`config.mk`:
```
export PLATFORM = asap7
export DESIGN_NAME = alu_issue_ctrl
export DESIGN_NICKNAME = d
export VERILOG_FILES = /design/src/rtl/alu_pkg.sv /design/src/rtl/alu_funct_decode.sv /design/src/rtl/alu_issue_ctrl.sv
export SDC_FILE = /design/constraint.sdc
export NUM_CORES = 1
export LEC_CHECK = 0
export CORE_AREA = 0.5 0.5 17.3 17.5
export CORNER = WC
export CTS_CLUSTER_SIZE = 16
export DETAILED_ROUTE_END_ITERATION = 7
export DIE_AREA = 0 0 17.8 18
export DONT_BUFFER_PORTS = 1
export GPL_TIMING_DRIVEN = 0
export PLACE_DENSITY = 0.57
export RECOVER_POWER = 50
export SKIP_LAST_GASP = 1
export SYNTH_ARGS = -nofsm -noshare
export SYNTH_HDL_FRONTEND = slang
export SYNTH_SLANG_ARGS = --single-unit
export TNS_END_PERCENT = 10
```
`constraint.sdc`:
```
# times in ps, capacitances in fF
create_clock -name clk -period 460 [get_ports clk]
set_input_delay 46 -clock clk [delete_from_list [all_inputs] [get_ports clk]]
set_output_delay 46 -clock clk [all_outputs]
set_load 1 [all_outputs]
```
`src/rtl/alu_pkg.sv`:
```
// alu_pkg
// Shared definitions for the ALU issue controller:
//   - 4-bit ALU control codes driven onto alu_cntl
//   - MIPS R-type funct values the controller understands
//   - issue FSM state encoding
//   - decoded-funct bundle produced by alu_funct_decode
package alu_pkg;

  // ALU control codes
  localparam logic [3:0] ALU_AND  = 4'b0000;
  localparam logic [3:0] ALU_OR   = 4'b0001;
  localparam logic [3:0] ALU_ADDU = 4'b0010;
  localparam logic [3:0] ALU_XOR  = 4'b0011;
  localparam logic [3:0] ALU_SUBU = 4'b0110;
  localparam logic [3:0] ALU_NOT  = 4'b0111;
  localparam logic [3:0] ALU_ADDS = 4'b1010;
  localparam logic [3:0] ALU_NOR  = 4'b1100;
  localparam logic [3:0] ALU_SLL  = 4'b1101;
  localparam logic [3:0] ALU_SUBS = 4'b1110;

  // MIPS funct field values
  localparam logic [5:0] FN_SLL  = 6'h00;
  localparam logic [5:0] FN_ADD  = 6'h20;
  localparam logic [5:0] FN_ADDU = 6'h21;
  localparam logic [5:0] FN_SUB  = 6'h22;
  localparam logic [5:0] FN_SUBU = 6'h23;
  localparam logic [5:0] FN_AND  = 6'h24;
  localparam logic [5:0] FN_OR   = 6'h25;
  localparam logic [5:0] FN_XOR  = 6'h26;
  localparam logic [5:0] FN_NOR  = 6'h27;
  localparam logic [5:0] FN_NOT  = 6'h3F;

  typedef enum logic [1:0] {
    ST_IDLE  = 2'd0,
    ST_DRIVE = 2'd1,
    ST_DONE  = 2'd2
  } state_t;

  typedef struct packed {
    logic [3:0] cntl;
    logic       supported;
    logic       is_logical;
    logic       is_signed;
  } decode_t;

endpackage

```
`src/rtl/alu_funct_decode.sv`:
```
// alu_funct_decode
// Purely combinational translation of a MIPS funct field into the ALU
// control code plus the attributes the issue controller needs when it
// sanitises flags.
// Ports:
//   funct : input  [5:0]   MIPS funct field
//   dec   : output decode_t {cntl, supported, is_logical, is_signed}
module alu_funct_decode
  import alu_pkg::*;
(
  input  logic [5:0] funct,
  output decode_t    dec
);

  // Unsupported functs fall through with everything zero, so cntl stays AND
  always_comb begin
    dec = '0;
    case (funct)
      FN_ADD:  begin dec.cntl = ALU_ADDS; dec.supported = 1'b1; dec.is_signed  = 1'b1; end
      FN_ADDU: begin dec.cntl = ALU_ADDU; dec.supported = 1'b1; end
      FN_SUB:  begin dec.cntl = ALU_SUBS; dec.supported = 1'b1; dec.is_signed  = 1'b1; end
      FN_SUBU: begin dec.cntl = ALU_SUBU; dec.supported = 1'b1; end
      FN_AND:  begin dec.cntl = ALU_AND;  dec.supported = 1'b1; dec.is_logical = 1'b1; end
      FN_OR:   begin dec.cntl = ALU_OR;   dec.supported = 1'b1; dec.is_logical = 1'b1; end
      FN_XOR:  begin dec.cntl = ALU_XOR;  dec.supported = 1'b1; dec.is_logical = 1'b1; end
      FN_NOR:  begin dec.cntl = ALU_NOR;  dec.supported = 1'b1; dec.is_logical = 1'b1; end
      FN_SLL:  begin dec.cntl = ALU_SLL;  dec.supported = 1'b1; end
      FN_NOT:  begin dec.cntl = ALU_NOT;  dec.supported = 1'b1; dec.is_logical = 1'b1; end
      default: dec = '0;
    endcase
  end

endmodule

```
`src/rtl/alu_issue_ctrl.sv`:
```
// alu_issue_ctrl
// Front-end between decode and the datapath ALU. Accepts one R-type op over
// a valid/ready handshake, drives the ALU for a single cycle, captures the
// result with sanitised flags and holds it until the consumer takes it.
// Also keeps saturating counts of accepted ops and unsupported-funct errors.
// Ports:
//   clk, reset_n                  clock, async active-low reset
//   in_valid/in_ready             request handshake
//   in_funct, in_a, in_b          request payload
//   alu_a, alu_b, alu_cntl        drive to ALU (zero / AND when idle)
//   alu_out, alu_n/z/c/v          ALU result and flags
//   out_valid/out_ready           result handshake
//   out_result, out_n/z/c/v       captured result and flags
//   out_err, out_trap             unsupported funct / signed overflow
//   op_count, err_count           saturating statistics
module alu_issue_ctrl
  import alu_pkg::*;
#(
  parameter int DATA_W = 32,
  parameter int CNT_W  = 16
) (
  input  logic              clk,
  input  logic              reset_n,
  input  logic              in_valid,
  output logic              in_ready,
  input  logic [5:0]        in_funct,
  input  logic [DATA_W-1:0] in_a,
  input  logic [DATA_W-1:0] in_b,
  output logic [DATA_W-1:0] alu_a,
  output logic [DATA_W-1:0] alu_b,
  output logic [3:0]        alu_cntl,
  input  logic [DATA_W-1:0] alu_out,
  input  logic              alu_n,
  input  logic              alu_z,
  input  logic              alu_c,
  input  logic              alu_v,
  output logic              out_valid,
  input  logic              out_ready,
  output logic [DATA_W-1:0] out_result,
  output logic              out_n,
  output logic              out_z,
  output logic              out_c,
  output logic              out_v,
  output logic              out_err,
  output logic              out_trap,
  output logic [CNT_W-1:0]  op_count,
  output logic [CNT_W-1:0]  err_count
);

  state_t            state, state_next;
  decode_t           dec;
  logic [3:0]        lat_cntl;
  logic              lat_logical;
  logic              lat_signed;
  logic [DATA_W-1:0] lat_a, lat_b;
  logic              accept;
  logic              driving;

  alu_funct_decode u_decode (
    .funct (in_funct),
    .dec   (dec)
  );

  assign accept    = (state == ST_IDLE) && in_valid;
  assign driving   = (state == ST_DRIVE);
  assign in_ready  = (state == ST_IDLE);
  assign out_valid = (state == ST_DONE);

  // The ALU only sees real operands during DRIVE; otherwise it idles on AND of zero
  assign alu_a    = driving ? lat_a    : '0;
  assign alu_b    = driving ? lat_b    : '0;
  assign alu_cntl = driving ? lat_cntl : ALU_AND;

  always_ff @(posedge clk or negedge reset_n) begin
    if (!reset_n) state <= ST_IDLE;
    else          state <= state_next;
  end

  // Unsupported ops skip DRIVE entirely; DONE leaving on out_ready means a
  // request arriving that same cycle waits for the following IDLE cycle.
  always_comb begin
    state_next = state;
    case (state)
      ST_IDLE:  if (in_valid) state_next = dec.supported ? ST_DRIVE : ST_DONE;
      ST_DRIVE: state_next = ST_DONE;
      ST_DONE:  if (out_ready) state_next = ST_IDLE;
      default:  state_next = ST_IDLE;
    endcase
  end

  // Request latch and result capture. Logical ops have no meaningful carry or
  // overflow, and sll has no overflow, so those flags are forced low.
  always_ff @(posedge clk or negedge reset_n) begin
    if (!reset_n) begin
      lat_cntl    <= ALU_AND;
      lat_logical <= 1'b0;
      lat_signed  <= 1'b0;
      lat_a       <= '0;
      lat_b       <= '0;
      out_result  <= '0;
      out_n       <= 1'b0;
      out_z       <= 1'b0;
      out_c       <= 1'b0;
      out_v       <= 1'b0;
      out_err     <= 1'b0;
      out_trap    <= 1'b0;
    end else if (accept) begin
      lat_cntl    <= dec.cntl;
      lat_logical <= dec.is_logical;
      lat_signed  <= dec.is_signed;
      lat_a       <= in_a;
      lat_b       <= in_b;
      if (!dec.supported) begin
        out_result <= '0;
        out_n      <= 1'b0;
        out_z      <= 1'b0;
        out_c      <= 1'b0;
        out_v      <= 1'b0;
        out_err    <= 1'b1;
        out_trap   <= 1'b0;
      end
    end else if (driving) begin
      out_result <= alu_out;
      out_n      <= alu_n;
      out_z      <= alu_z;
      out_c      <= lat_logical ? 1'b0 : alu_c;
      out_v      <= (lat_logical || (lat_cntl == ALU_SLL)) ? 1'b0 : alu_v;
      out_err    <= 1'b0;
      out_trap   <= lat_signed & alu_v;
    end
  end

  // Statistics counters stick at all-ones rather than wrapping
  always_ff @(posedge clk or negedge reset_n) begin
    if (!reset_n) begin
      op_count  <= '0;
      err_count <= '0;
    end else if (accept) begin
      if (op_count != '1) op_count <= op_count + CNT_W'(1);
      if (!dec.supported && (err_count != '1)) err_count <= err_count + CNT_W'(1);
    end
  end

endmodule

```
; ---- Word level (Yosys, flattened, before mapping)
; Cells that the tools add are included.
[word_totals]
register_bits = 142
wordCells = 77
[classes]
n_addsub = 2
eq_ne = 17
n_mux = 29
bitwise_logic = 1
n_reduce_logical = 13
[ops]
columns = cell, count
row1 = two-way mux 32 bit, 5
row2 = "== test 6 bit, second input constant", 9
row3 = case mux 5 bit (10 select lines), 1
row4 = "adder 16 x 1 -> 16 bit, second input constant", 2
row5 = "!= test 16 bit, second input constant", 2
row6 = two-way mux 1 bit, 18
row7 = AND reduction 2 bit, 4
row8 = zero test 6 bit, 1
row9 = two-way mux 2 bit, 3
row10 = case mux 2 bit (3 select lines), 1
row11 = OR reduction 5 bit, 1
row12 = "== test 4 bit, second input constant", 1
row13 = two-way mux 4 bit, 1
row14 = "!= test 2 bit, second input constant", 2
row15 = "== test 2 x 1 -> 1 bit, second input constant", 1
row16 = "== test 2 bit, second input constant", 1
row17 = logical AND 1 bit, 2
row18 = zero test 2 bit, 1
row19 = "!= test 2 x 1 -> 1 bit, second input constant", 1
row20 = nonzero test 2 bit, 1
row21 = OR reduction 2 bit, 1
row22 = AND 1 bit, 1
row23 = zero test 1 bit, 1
row24 = logical OR 1 bit, 1

; ---- Logic depth before layout (Yosys ltp)
; Gate-level depths: netlist of the first run.
[depth]
ltp_word = 5
mapped_depth = 7
mapped_depth_nobuf = 6

; ---- Cells and area by module
; From an unflattened synthesis of the first run, not the netlist that was laid out.
[hier_totals]
hier_cells = 679
hier_area_um2 = 100.719
[modules_own_cells]
columns = module, n_inst, cells_per_inst, area_each_um2, seq_area_each_um2
row1 = alu_issue_ctrl, 1, 647, 97.759, 53.829
row2 = alu_funct_decode, 1, 32, 2.960, 0.000

; ---- Worst setup path after synthesis of the first run
; No wires, ideal clock.
[synth_path]
path_type = reg-to-reg
startpoint = reg err_count[6]
endpoint = reg err_count[13]
setup_ps = 39.7
arrival_ps = 441.5
t_required_ps = 420.3
slack_ps = -21.2
stages_incl_launch_ff = 8
path_buffers = 1
period_less_slack_ps = 481.2
cell_sequence = DFFASRHQNx1 -> OR4x1 -> OR5x1 -> OA211x2 -> BUFx6f -> AND3x4 -> AND5x1 -> XNOR2x1
[synth_between]
elab_chain_cells = 3
elab_cells_between_ends = 4
[synth_lines]
columns = element, line
row1 = "start, declared", alu_issue_ctrl.sv:47  ; output logic [CNT_W-1:0] err_count
row2 = "start signal, assigned", alu_issue_ctrl.sv:140  ; if (!dec.supported && (err_count != '1)) err_count <= err_count + CNT_W'(1);
row3 = "parallel branches: the longest is 3 deep, another holds adder 16 x 1 -> 16 bit", --
; Parallel ways; which one is timed is not known.
; A chain may end at the register's enable or synchronous reset.

; ---- Final worst setup path of the first run
[layout_path]
startpoint = reg state[0]
endpoint = reg out_result[10]
[layout_between]
elab_chain_cells = 4
elab_cells_between_ends = 7
[layout_lines]
columns = element, line
row1 = "start, declared", alu_issue_ctrl.sv:50  ; state_t state, state_next;
row2 = "start signal, assigned", alu_issue_ctrl.sv:76  ; else state <= state_next;
row3 = zero test 2 bit, alu_issue_ctrl.sv:64  ; assign accept = (state == ST_IDLE) && in_valid;
row4 = logical AND 1 bit, alu_issue_ctrl.sv:64
row5 = != test 2 bit (no line) or nonzero test 2 bit (tied branches), --
row6 = AND reduction 2 bit (no line), --
row7 = "end signal, assigned", alu_issue_ctrl.sv:123  ; out_result <= alu_out;
row8 = "end, declared", alu_issue_ctrl.sv:39  ; output logic [DATA_W-1:0] out_result,
; Parallel ways exist; a longest one is shown, timed or not.

==> results of run 1 <==
## cell families after synthesis
group | Yosys count
other cells | 1
xor+xnor | 20
simple gates | 202
buf+inv | 151
flops | 142
compound gates | 133
## per-layer routing
| metal | up-vias | routed length [um] | global-route usage |
|---|---|---|---|
| M7 | - | 0 | 0 |
| M6 | 0 | 0 | 0 |
| M5 | 0 | 110 | 0.0297 |
| M4 | 164 | 285 | 0.0392 |
| M3 | 675 | 1190 | 0.166 |
| M2 | 4361 | 882 | 0.195 |
| M1 | 3010 | - | - |
## power groups by stage
stage               registers, W  logic (W)  clock network, W
floorplan               0.000404   0.000186                 0
global placement        0.000411   0.000205                 0
detailed placement      0.000412   0.000206                 0
CTS                     0.000401   0.000273          0.000266
global route            0.000408   0.000311          0.000275
finish                  0.000403   0.000294          0.000261
## worst reg2reg max path, stage delays in order (launching register included)
cell                     delay, ps
DFFASRHQNx1_ASAP7_75t_R         99
BUFx3_ASAP7_75t_R               46
NAND3x2_ASAP7_75t_R             36
AOI21x1_ASAP7_75t_R             36
NAND2x1_ASAP7_75t_R             25
AND2x2_ASAP7_75t_R              52
BUFx2_ASAP7_75t_R               58
AO32x1_ASAP7_75t_R              50
BUFx2_ASAP7_75t_R               30
## sequential cells by signal (all words and copies together), names as in the netlist, 2 cells and up
name	cells
state	2
err_count	16
op_count	16
lat_a	32
out_result	32
lat_b	32
lat_cntl	4
## how the worst max path moves through the flow
stage,from,end,slack [ps],depth (start not counted)
global route,state[0],out_result[10],-16,8
global placement,state[1],err_count[13],-49,7
finish,state[0],out_result[10],-4,8
CTS,err_count[0],err_count[13],-16,7
floorplan,err_count[6],err_count[13],-15,7
detailed placement,state[1],err_count[13],-51,7
## layout make-up
type | count | area [sq um]
fill | 1393 | 139
sequential | 142 | 53.8
multi-input combinational | 355 | 35.4
timing repair buffer | 384 | 28.3
tie | 142 | 6.21
buffer | 67 | 5.15
tap | 124 | 3.62
inverter | 82 | 3.59
clock buffer | 17 | 3.37
clock inverter | 15 | 1.62
## repair_timing
item,4_1_cts,5_1_grt
hold buffers,195,166
setup buffers,17,6
pin swaps,2,7
setup endpoints to repair,122,130
endpoints found under the hold margin,252,79
## cell usage in the layout (no fill, tap or decap), types with 3 or more instances in the layout
master / synthesis / routed
INVx5_ASAP7_75t_R: 0 / 5
AND2x2_ASAP7_75t_R: 15 / 15
OR3x1_ASAP7_75t_R: 12 / 12
AO21x1_ASAP7_75t_R: 69 / 69
DFFASRHQNx1_ASAP7_75t_R: 142 / 142
INVx1_ASAP7_75t_R: 82 / 82
OR4x1_ASAP7_75t_R: 10 / 10
OA21x2_ASAP7_75t_R: 9 / 9
BUFx2_ASAP7_75t_R: 68 / 439
OAI21x1_ASAP7_75t_R: 8 / 8
INVx3_ASAP7_75t_R: 0 / 4
BUFx6f_ASAP7_75t_R: 1 / 5
XNOR2x2_ASAP7_75t_R: 16 / 16
XNOR2x1_ASAP7_75t_R: 4 / 4
NAND2x1_ASAP7_75t_R: 6 / 5
AO32x1_ASAP7_75t_R: 36 / 36
TIEHIx1_ASAP7_75t_R: 1 / 142
INVx4_ASAP7_75t_R: 0 / 4
BUFx3_ASAP7_75t_R: 0 / 5
AOI21x1_ASAP7_75t_R: 7 / 7
NOR2x1_ASAP7_75t_R: 137 / 137
BUFx10_ASAP7_75t_R: 0 / 16
AND3x1_ASAP7_75t_R: 4 / 3
AND4x1_ASAP7_75t_R: 4 / 4
OR2x2_ASAP7_75t_R: 6 / 6
## metrics by stage
step                 util  setup WS (ps)  cells
global route        0.503          -16.1   1328
global placement    0.384          -48.8    914
finish              0.503          -3.98   1328
CTS                 0.459          -15.8   1157
detailed placement  0.384          -50.8    914
floorplan               -          -14.9    790
==> flow_metrics.py, run 1 <==
metrics = {
    "outcome": {
        "status": "finished, violations left",
        "violated_checks": "capacitance limit, slew limit, setup timing",
    },
    "sta": {
        "max_clock_freq_ghz": 2.16,
        "whs_ps": 1.97,
        "number_of_max_slew_violations_in_the_final_report": 124,
        "total_negative_slack_for_setup_checks_ps": -16.3,
        "finalWorstSetupSlack_ps": -3.98,
        "grt_setup_unrepaired": "yes",
        "timing.final.crit_period_ps": 464,
        "layout_worst_path_cycle_share": 1.01,
        "max_slew.worst_pin.slew_ps": 657,
        "finalClockSkew_ps": 9.47,
        "setup_viol": 9,
        "max_slew_margin": -1.05,
        "hold_viol": 0,
    },
    "worst_hold_path": {
        "min_path_cells": 4,
        "hp-start": "in_valid",
        "hold_end": "op_count[1]",
        "min_delay_worst_type": "input pin to flop",
    },
    "synthesis": {
        "synth_comb_area_leader": "simple AND/OR/NAND/NOR gates",
        "mean_area_per_synthesized_cell_sq_um": 0.150,
        "synth_largest_type_area_fraction": 0.552,
        "synth_xor_xnor_area_share": 0.0335,
        "synth_area_leaders": "DFFASRHQNx1_ASAP7_75t_R, NOR2x1_ASAP7_75t_R, AO21x1_ASAP7_75t_R",
        "netlist_instances": 649,
        "synth-warning-count": 1,
        "synth-async-reset-ratio": 1.00,
        "synth.cells.most_frequent": "DFFASRHQNx1_ASAP7_75t_R, NOR2x1_ASAP7_75t_R, INVx1_ASAP7_75t_R",
        "synth.lib_cells_used.distinct": 29,
        "synth_compound_area_frac": 0.138,
        "ys_seq_area_frac": 0.552,
        "yosys_register_bits": 142,
        "yosys.area.top_type": "DFFASRHQNx1_ASAP7_75t_R",
        "synthAdderAreaFrac": 0,
        "synth_simple_gate_area_share": 0.188,
        "yosysMostFrequentCell": "DFFASRHQNx1_ASAP7_75t_R",
        "postSynth.topFlopCell": "DFFASRHQNx1_ASAP7_75t_R",
        "syn_area_sq_um": 97.6,
    },
    "setup_path": {
        "longest_individual_stage_delay_on_the_worst_path_ps": 99,
        "critical_path.max_fanout": 10,
        "reg2reg_setup_slack_ps": -4,
        "start_kind": "flop",
        "critical_path.top_delay_family": "buffers and inverters",
        "rr_startpoint": "state[0]",
        "crit_arrival_ps": 555,
        "ff2ff_path_depth": 8,
        "crit_chain": "BUFx3, NAND3x2, AOI21x1, NAND2x1, AND2x2, BUFx2, AO32x1, BUFx2",
        "regToRegEndpoint": "out_result[10]",
        "critPathRequiredTime_ps": 551,
        "timing_worst_setup_path_type": "flop to flop",
        "cpMaxStageDelayCell": "DFFASRHQNx1_ASAP7_75t_R",
        "worst_path_most_repeated_cell": "BUFx2_ASAP7_75t_R",
        "critical_path.n_buffers_inverters": 3,
        "worst_setup_path_end_kind": "flop",
    },
    "route": {
        "dr.pass1.iters": 4,
        "routed_wire_length_per_instance_um": 1.86,
        "drc": 0,
        "detail_route.vias_per_cell": 6.18,
        "via_count": 8210,
        "drt-total-wl_um": 2460,
        "post_detailed_route_count_of_antenna_violating_nets": 0,
        "drt_first_iter_violations": 207,
    },
    "floorplan": {
        "floorplan.initialDensity": 0.348,
        "chipWidth_um": 17.8,
        "chipHeight_um": 18,
        "row_count": 62,
        "boundaryPins": 250,
        "die_area_sq_um": 320,
        "placeableCoreArea_sq_um": 280,
    },
    "global_route": {
        "groute.usage.overall": 0.0869,
        "via_count_of_the_first_global_routing_pass": 6975,
        "gr-total-overflow": 0,
        "grt_start_max_net_pins": 124,
        "grt_first_pass_wirelength_um": 3530,
    },
    "pwr": {
        "power_switching_w": 0.000321,
        "power.sequential.fraction": 0.421,
        "comb_power_share": 0.307,
        "ir_worst_vdd_uv": 2320,
        "fin_total_pwr_w": 0.000957,
        "p_per_area_mw_per_mm2": 6790,
        "power_report.internal_total_w": 0.000635,
        "p_leak_nw": 1420,
        "share_clk_of_total_power": 0.273,
        "power_switching_share": 0.335,
    },
    "cells_and_area": {
        "design_area_sq_um": 141,
        "fraction_of_final_layout_cells_sized_beyond_drive_strength_1": 0.445,
        "fin_nets": 1301,
        "antenna_cells_inserted": 0,
        "flow.area_growth_from_synthesis_pct": 44.5,
    },
    "clocking": {
        "ctsRootBufferMaster": "BUFx4_ASAP7_75t_R",
        "cts-root-to-sink-buffers": 2,
        "clk-insertion-delay-late_ps": 127,
        "cts_htree_levels": 4,
        "tritoncts_clock_tree": "done",
        "clk_pin_slew_worst_paths_ps": 25,
        "cts_made_buffers": 17,
        "clock-sinks": 142,
    },
    "flow_run": {
        "maxCapViolations": 1,
    },
    "placement": {
        "place_congestion": 0.568,
        "placedInstanceArea_sq_um": 108,
        "hpwlAfterDp_um": 1540,
        "placement.io_buffers": 0,
    },
}
Note: power is estimated with default switching activity, not from simulation.
==> run 2, diff against run 1 <==
- BUFFER_PORTS_ARGS: default -> -buffer_cell BUFx2_ASAP7_75t_R
- DONT_BUFFER_PORTS: 1 -> default
- PLACE_DENSITY: 0.57 -> default
- SETUP_SLACK_MARGIN: default -> 10.0
==> run 2 against run 1 <==
Net effect: the run ends with slew limit, setup timing unresolved; sequential cell count stayed put; worst setup slack gained 2.2 ps; power rose by 1.5%; register-to-register slack gained 2 ps; critical endpoint is now err_count[13]; largest cell class unchanged; largest power group unchanged.
==> flow_metrics.py, run 2 (synthesis gave the netlist of run 1 again) <==
metrics = {
    "cells_and_area": {
        "fraction_of_final_layout_cells_sized_beyond_drive_strength_1": 0.493,
        "flow.area_growth_from_synthesis_pct": 53.6,
        "final_core_utilization": 0.535,
        "largestRegisters": "lat_a x32, lat_b x32, out_result x32",
        "layout.cells.most_common": "BUFx2_ASAP7_75t_R",
        "fin_nets": 1413,
        "layout_common_cells": "BUFx2_ASAP7_75t_R, DFFASRHQNx1_ASAP7_75t_R, TIEHIx1_ASAP7_75t_R, NOR2x1_ASAP7_75t_R, INVx1_ASAP7_75t_R",
        "post_layout_nonfiller_instances": 1439,
        "antenna_cells_inserted": 0,
    },
    "route": {
        "routed_wire_length_per_instance_um": 1.65,
        "via_count": 8363,
        "post_detailed_route_count_of_antenna_violating_nets": 0,
        "dr_wl_m3_um": 1140,
        "detail_route.vias_per_cell": 5.81,
        "drt-total-wl_um": 2380,
        "drt_first_iter_violations": 102,
        "dr.pass1.iters": 4,
        "m4_length_um": 239,
        "drc": 0,
        "drt-m2-wl_um": 908,
    },
    "floorplan": {
        "die_area_sq_um": 320,
        "boundaryPins": 250,
        "placeableCoreArea_sq_um": 280,
        "floorplan.initialDensity": 0.348,
        "row_count": 62,
        "chipWidth_um": 17.8,
        "chipHeight_um": 18,
    },
    "setup_path": {
        "crit_arrival_ps": 548,
        "critical_path.top_delay_family": "simple AND/OR/NAND/NOR gates",
        "crit_chain": "OR4x1, OR5x1, OA211x2, AND3x4, AND5x2, XNOR2x1",
        "cpMaxStageDelayCell": "DFFASRHQNx1_ASAP7_75t_R",
        "start_kind": "flop",
        "critical_path.n_buffers_inverters": 0,
        "rr_startpoint": "err_count[0]",
        "timing_worst_setup_path_type": "flop to flop",
        "critical_path.max_fanout": 7,
        "longest_individual_stage_delay_on_the_worst_path_ps": 97,
        "worst_setup_path_end_kind": "flop",
        "critPathRequiredTime_ps": 546,
        "reg2reg_setup_slack_ps": -2,
        "worstSetupStartpoint": "err_count[0]",
    },
    "global_route": {
        "grt_start_max_net_pins": 57,
        "gr-total-overflow": 0,
        "grt_first_pass_wirelength_um": 3780,
        "via_count_of_the_first_global_routing_pass": 7928,
        "groute.usage.overall": 0.0910,
    },
    "sta": {
        "finalClockSkew_ps": 8.85,
        "hold_viol": 0,
        "max_slew_margin": -0.184,
        "finalWorstSetupSlack_ps": -1.82,
        "total_negative_slack_for_setup_checks_ps": -2.57,
        "max_slew.worst_pin.slew_ps": 379,
        "number_of_max_slew_violations_in_the_final_report": 112,
        "max_clock_freq_ghz": 2.17,
        "whs_ps": 5.01,
        "grt_setup_unrepaired": "yes",
        "timing.final.crit_period_ps": 462,
        "setup_viol": 3,
        "layout_worst_path_cycle_share": 1.00,
    },
    "placement": {
        "hpwlAfterDp_um": 1660,
        "dp_cells": 1165,
        "place_congestion": 0.578,
        "placement.io_buffers": 249,
    },
    "pwr": {
        "share_clk_of_total_power": 0.277,
        "power_switching_w": 0.000304,
        "power.sequential.fraction": 0.414,
        "p_leak_nw": 1690,
        "power_switching_share": 0.313,
        "p_per_area_mw_per_mm2": 6480,
        "ir_worst_vdd_uv": 2280,
        "power_report.internal_total_w": 0.000666,
        "comb_power_share": 0.309,
    },
    "worst_hold_path": {
        "min_delay_worst_type": "input pin to flop",
        "hp-start": "in_b[20]",
    },
    "clocking": {
        "ctsRootBufferMaster": "BUFx4_ASAP7_75t_R",
        "clk-insertion-delay-late_ps": 124,
        "tritoncts_clock_tree": "done",
        "clk_pin_slew_worst_paths_ps": 25,
        "cts-root-to-sink-buffers": 2,
        "cts_htree_levels": 4,
        "cts_made_buffers": 17,
        "clock-sinks": 142,
    },
    "outcome": {
        "status": "finished, violations left",
        "violated_checks": "slew limit, setup timing",
    },
    "flow_run": {
        "maxCapViolations": 0,
    },
}
## run 2: cell count changes in the layout (fill, tap and decap cells not counted), moves of 2 or more
cell / change
BUFx8_ASAP7_75t_R: +3
BUFx3_ASAP7_75t_R: +11
INVx5_ASAP7_75t_R: -3
BUFx12f_ASAP7_75t_R: +3
INVx4_ASAP7_75t_R: -3
BUFx10_ASAP7_75t_R: +2
BUFx2_ASAP7_75t_R: +100
## run 2: path summary, 6_finish.rpt
kind,to,cells past startpoint
hold / removal,lat_b[20],4
max in group asynchronous,op_count[2],5
setup / recovery,err_count[13],6
hold reg to reg,lat_signed,1
setup reg to reg,err_count[13],6
min in group asynchronous,lat_a[15],5
## run 2: worst min-delay path, stage by stage
cell and delay, ps:
BUFx2_ASAP7_75t_R 23, BUFx2_ASAP7_75t_R 26, BUFx2_ASAP7_75t_R 26, AO21x1_ASAP7_75t_R 29
## run 2: area by class of cell
class	count	area [sq um]
inverter	82	3.60
clock inverter	8	0.656
fill	1527	130
tie	142	6.21
multi-input combinational	355	35.4
buffer	66	5.88
clock buffer	23	4.37
sequential	142	53.8
tap	124	3.62
timing repair buffer	497	36.4
## run 2: what timing repair did
action                     CTS  global route
hold endpoints to repair   234            31
hold buffers               178            31
pin swaps                    7             6
setup buffers               26            12
setup endpoints to repair  131           180
resized for setup           32            11
## run 2: through the flow
step | worst slack, ps | area, sq um | total power (W)
after global placement | -53.9 | 126 | 0.000663
after global routing | -16.7 | 150 | 0.00101
final | -1.82 | 150 | 0.000972
after floorplan | -14.9 | 104 | 0.000590
after detailed placement | -57.4 | 127 | 0.000666
after CTS | -11.3 | 148 | 0.000972
## run 2: per-layer routing
| metal | share of wire | vias to the layer above | global-route usage |
|---|---|---|---|
| M3 | 0.48 | 549 | 0.175 |
| M7 | 0 | - | 0 |
| M4 | 0.10 | 145 | 0.0338 |
| M5 | 0.040 | 0 | 0.0275 |
| M1 | - | 3235 | - |
| M2 | 0.38 | 4434 | 0.213 |
| M6 | 0 | 0 | 0 |
## run 2: power groups by stage
stage | registers [W] | logic, W | clock network [W]
final | 0.000402 | 0.000301 | 0.000269
after global routing | 0.000407 | 0.000318 | 0.000284
after CTS | 0.000403 | 0.000294 | 0.000275
after detailed placement | 0.000412 | 0.000254 | 0
after global placement | 0.000412 | 0.000251 | 0
after floorplan | 0.000404 | 0.000186 | 0
==> run 3, diff against run 2 <==
- SKIP_LAST_GASP: 1 -> default
- clock period: 460 -> 600 ps (I/O delays scaled with it)
==> run 3 against run 2 <==
Net effect: the flow finishes with violations (slew limit); combinational power is 31% lower; sequential share of layout area is 1.7 points higher; first-iteration DRC count is 51% higher; power is 25% lower; register-to-register slack better by 62 ps; non-clock buffer count is 73 lower; utilization is 2.4 points lower; count of clock-buffer cells in the layout is 2 lower; wire length is 1.4% lower; via count is 4.6% lower.
==> flow_metrics.py, run 3 (synthesis gave the netlist of run 1 again) <==
metrics = {
    "outcome": {
        "status": "finished, violations left",
        "violated_checks": "slew limit",
    },
    "floorplan": {
        "chipHeight_um": 18,
        "die_area_sq_um": 320,
        "floorplan.initialDensity": 0.348,
        "boundaryPins": 250,
        "placeableCoreArea_sq_um": 280,
        "row_count": 62,
        "chipWidth_um": 17.8,
    },
    "setup_path": {
        "crit_arrival_ps": 492,
        "cpMaxStageDelayCell": "DFFASRHQNx1_ASAP7_75t_R",
        "critical_path.n_buffers_inverters": 4,
        "longest_individual_stage_delay_on_the_worst_path_ps": 111,
        "critical_path.max_fanout": 10,
        "critPathRequiredTime_ps": 540,
        "start_kind": "flop",
        "worst_setup_path_end_kind": "output pin",
        "crit_chain": "INVx1, NAND2x2, BUFx4f, BUFx3, NOR2x1, BUFx2",
        "timing_worst_setup_path_type": "flop to output pin",
        "critical_path.top_delay_family": "buffers and inverters",
    },
    "sta": {
        "finalWorstSetupSlack_ps": 48.1,
        "whs_ps": 5.81,
        "layout_worst_path_cycle_share": 0.920,
        "hold_viol": 0,
        "max_slew.worst_pin.slew_ps": 383,
        "max_clock_freq_ghz": 1.81,
        "number_of_max_slew_violations_in_the_final_report": 105,
        "setup_viol": 0,
        "finalClockSkew_ps": 7.92,
        "total_negative_slack_for_setup_checks_ps": 0,
        "max_slew_margin": -0.198,
        "timing.final.crit_period_ps": 552,
        "grt_setup_unrepaired": "no",
    },
    "clocking": {
        "cts_made_buffers": 17,
        "ctsRootBufferMaster": "BUFx4_ASAP7_75t_R",
        "cts.repair_timing.setup_buffer_count": 0,
        "clk-insertion-delay-late_ps": 124,
        "cts_htree_levels": 4,
        "clk_pin_slew_worst_paths_ps": 24,
        "tritoncts_clock_tree": "done",
        "clock-sinks": 142,
        "cts-root-to-sink-buffers": 2,
    },
    "flow_run": {
        "maxCapViolations": 0,
    },
    "route": {
        "post_detailed_route_count_of_antenna_violating_nets": 0,
        "via_count": 7976,
        "drt_first_iter_violations": 154,
        "detail_route.vias_per_cell": 5.83,
        "drt-total-wl_um": 2350,
        "dr.pass1.iters": 4,
        "routed_wire_length_per_instance_um": 1.72,
        "drc": 0,
    },
    "pwr": {
        "p_per_area_mw_per_mm2": 5080,
        "ir_worst_vdd_uv": 1770,
        "p_leak_nw": 1560,
        "fin_total_pwr_w": 0.000728,
    },
    "cells_and_area": {
        "fin_nets": 1340,
        "layout.cells.most_common": "BUFx2_ASAP7_75t_R",
        "antenna_cells_inserted": 0,
        "layout_common_cells": "BUFx2_ASAP7_75t_R, DFFASRHQNx1_ASAP7_75t_R, TIEHIx1_ASAP7_75t_R, NOR2x1_ASAP7_75t_R, INVx1_ASAP7_75t_R",
        "largestRegisters": "lat_a x32, lat_b x32, out_result x32",
        "flow.area_growth_from_synthesis_pct": 46.7,
        "fraction_of_final_layout_cells_sized_beyond_drive_strength_1": 0.460,
        "post_layout_nonfiller_instances": 1367,
    },
    "placement": {
        "dp_cells": 1165,
        "hpwlAfterDp_um": 1690,
        "place_congestion": 0.561,
        "placement.io_buffers": 249,
        "pre_cts_slack_ps": 73.6,
    },
    "worst_hold_path": {
        "min_delay_worst_type": "input pin to flop",
    },
    "global_route": {
        "via_count_of_the_first_global_routing_pass": 7799,
        "grt_start_max_net_pins": 57,
        "gr-total-overflow": 0,
        "grt_first_pass_wirelength_um": 3740,
        "groute.usage.overall": 0.0908,
    },
}
[run 3: changes by cell type in the layout (fill, tap and decap cells not counted), moves of 2 or more]
cell	delta
BUFx6f_ASAP7_75t_R	-4
INVx4_ASAP7_75t_R	+3
BUFx12f_ASAP7_75t_R	-3
INVx3_ASAP7_75t_R	-2
BUFx3_ASAP7_75t_R	-13
BUFx2_ASAP7_75t_R	-53
INVx6_ASAP7_75t_R	+2
[run 3: cell type report]
type	count	area (sq um)
Buffer	69	5.19
Clock buffer	21	3.99
Clock inverter	11	1.01
Fill cell	1516	137
Inverter	82	3.59
Multi-Input combinational cell	355	35.1
Sequential cell	142	53.8
Tap cell	124	3.62
Tie cell	142	6.21
Timing Repair Buffer	421	30.7
[run 3: worst reg2reg max path, stage by stage, from the launching register on]
cell,delay (ps)
DFFASRHQNx1_ASAP7_75t_R,127
NAND3x1_ASAP7_75t_R,80
AOI21x1_ASAP7_75t_R,64
OA211x2_ASAP7_75t_R,79
BUFx6f_ASAP7_75t_R,32
AND3x4_ASAP7_75t_R,48
AND5x1_ASAP7_75t_R,52
XNOR2x1_ASAP7_75t_R,21
[run 3: what timing repair did]
item	in CTS	in global routing
setup endpoints to repair	30	30
endpoints found under the hold margin	140	0
hold buffers	170	0
[run 3: layer usage]
layer  GRT usage  share of wire  vias to the layer above  wire [um]
M4        0.0334          0.086                      141        201
M5        0.0287          0.044                        0        104
M6             0              0                        0          0
M3         0.182           0.49                      481       1140
M7             0              0                        -          0
M2         0.203           0.38                     4266        901
M1             -              -                     3088          -
[run 3: power breakdown]
group | leakage, nW | switching [W] | internal, W | total [W]
registers | 324 | 0.0000481 | 0.000264 | 0.000312
clock network | 97.9 | 0.0000911 | 0.000115 | 0.000206
logic | 1140 | 0.0000964 | 0.000112 | 0.000209
total | 1560 | 0.000236 | 0.000491 | 0.000728
[run 3: worst paths after layout]
path / from / to / slack, ps / cells past startpoint
worst max-delay path: state[0] / alu_cntl[0] / 48 / 6
max in group asynchronous: reset_n / lat_a[12] / 407 / 4
worst min register to register: lat_signed / lat_signed / 85 / 1
worst max register to register: state[1] / err_count[13] / 60 / 7
worst min-delay path: in_funct[2] / lat_logical / 6 / 4
min in group asynchronous: reset_n / op_count[6] / 74 / 4
[run 3: per-stage QoR]
step | utilization | cell area [sq um]
after floorplan | - | 104
after global placement | 0.448 | 126
after detailed placement | 0.451 | 126
after CTS | 0.514 | 144
after global routing | 0.511 | 143
final | 0.511 | 143
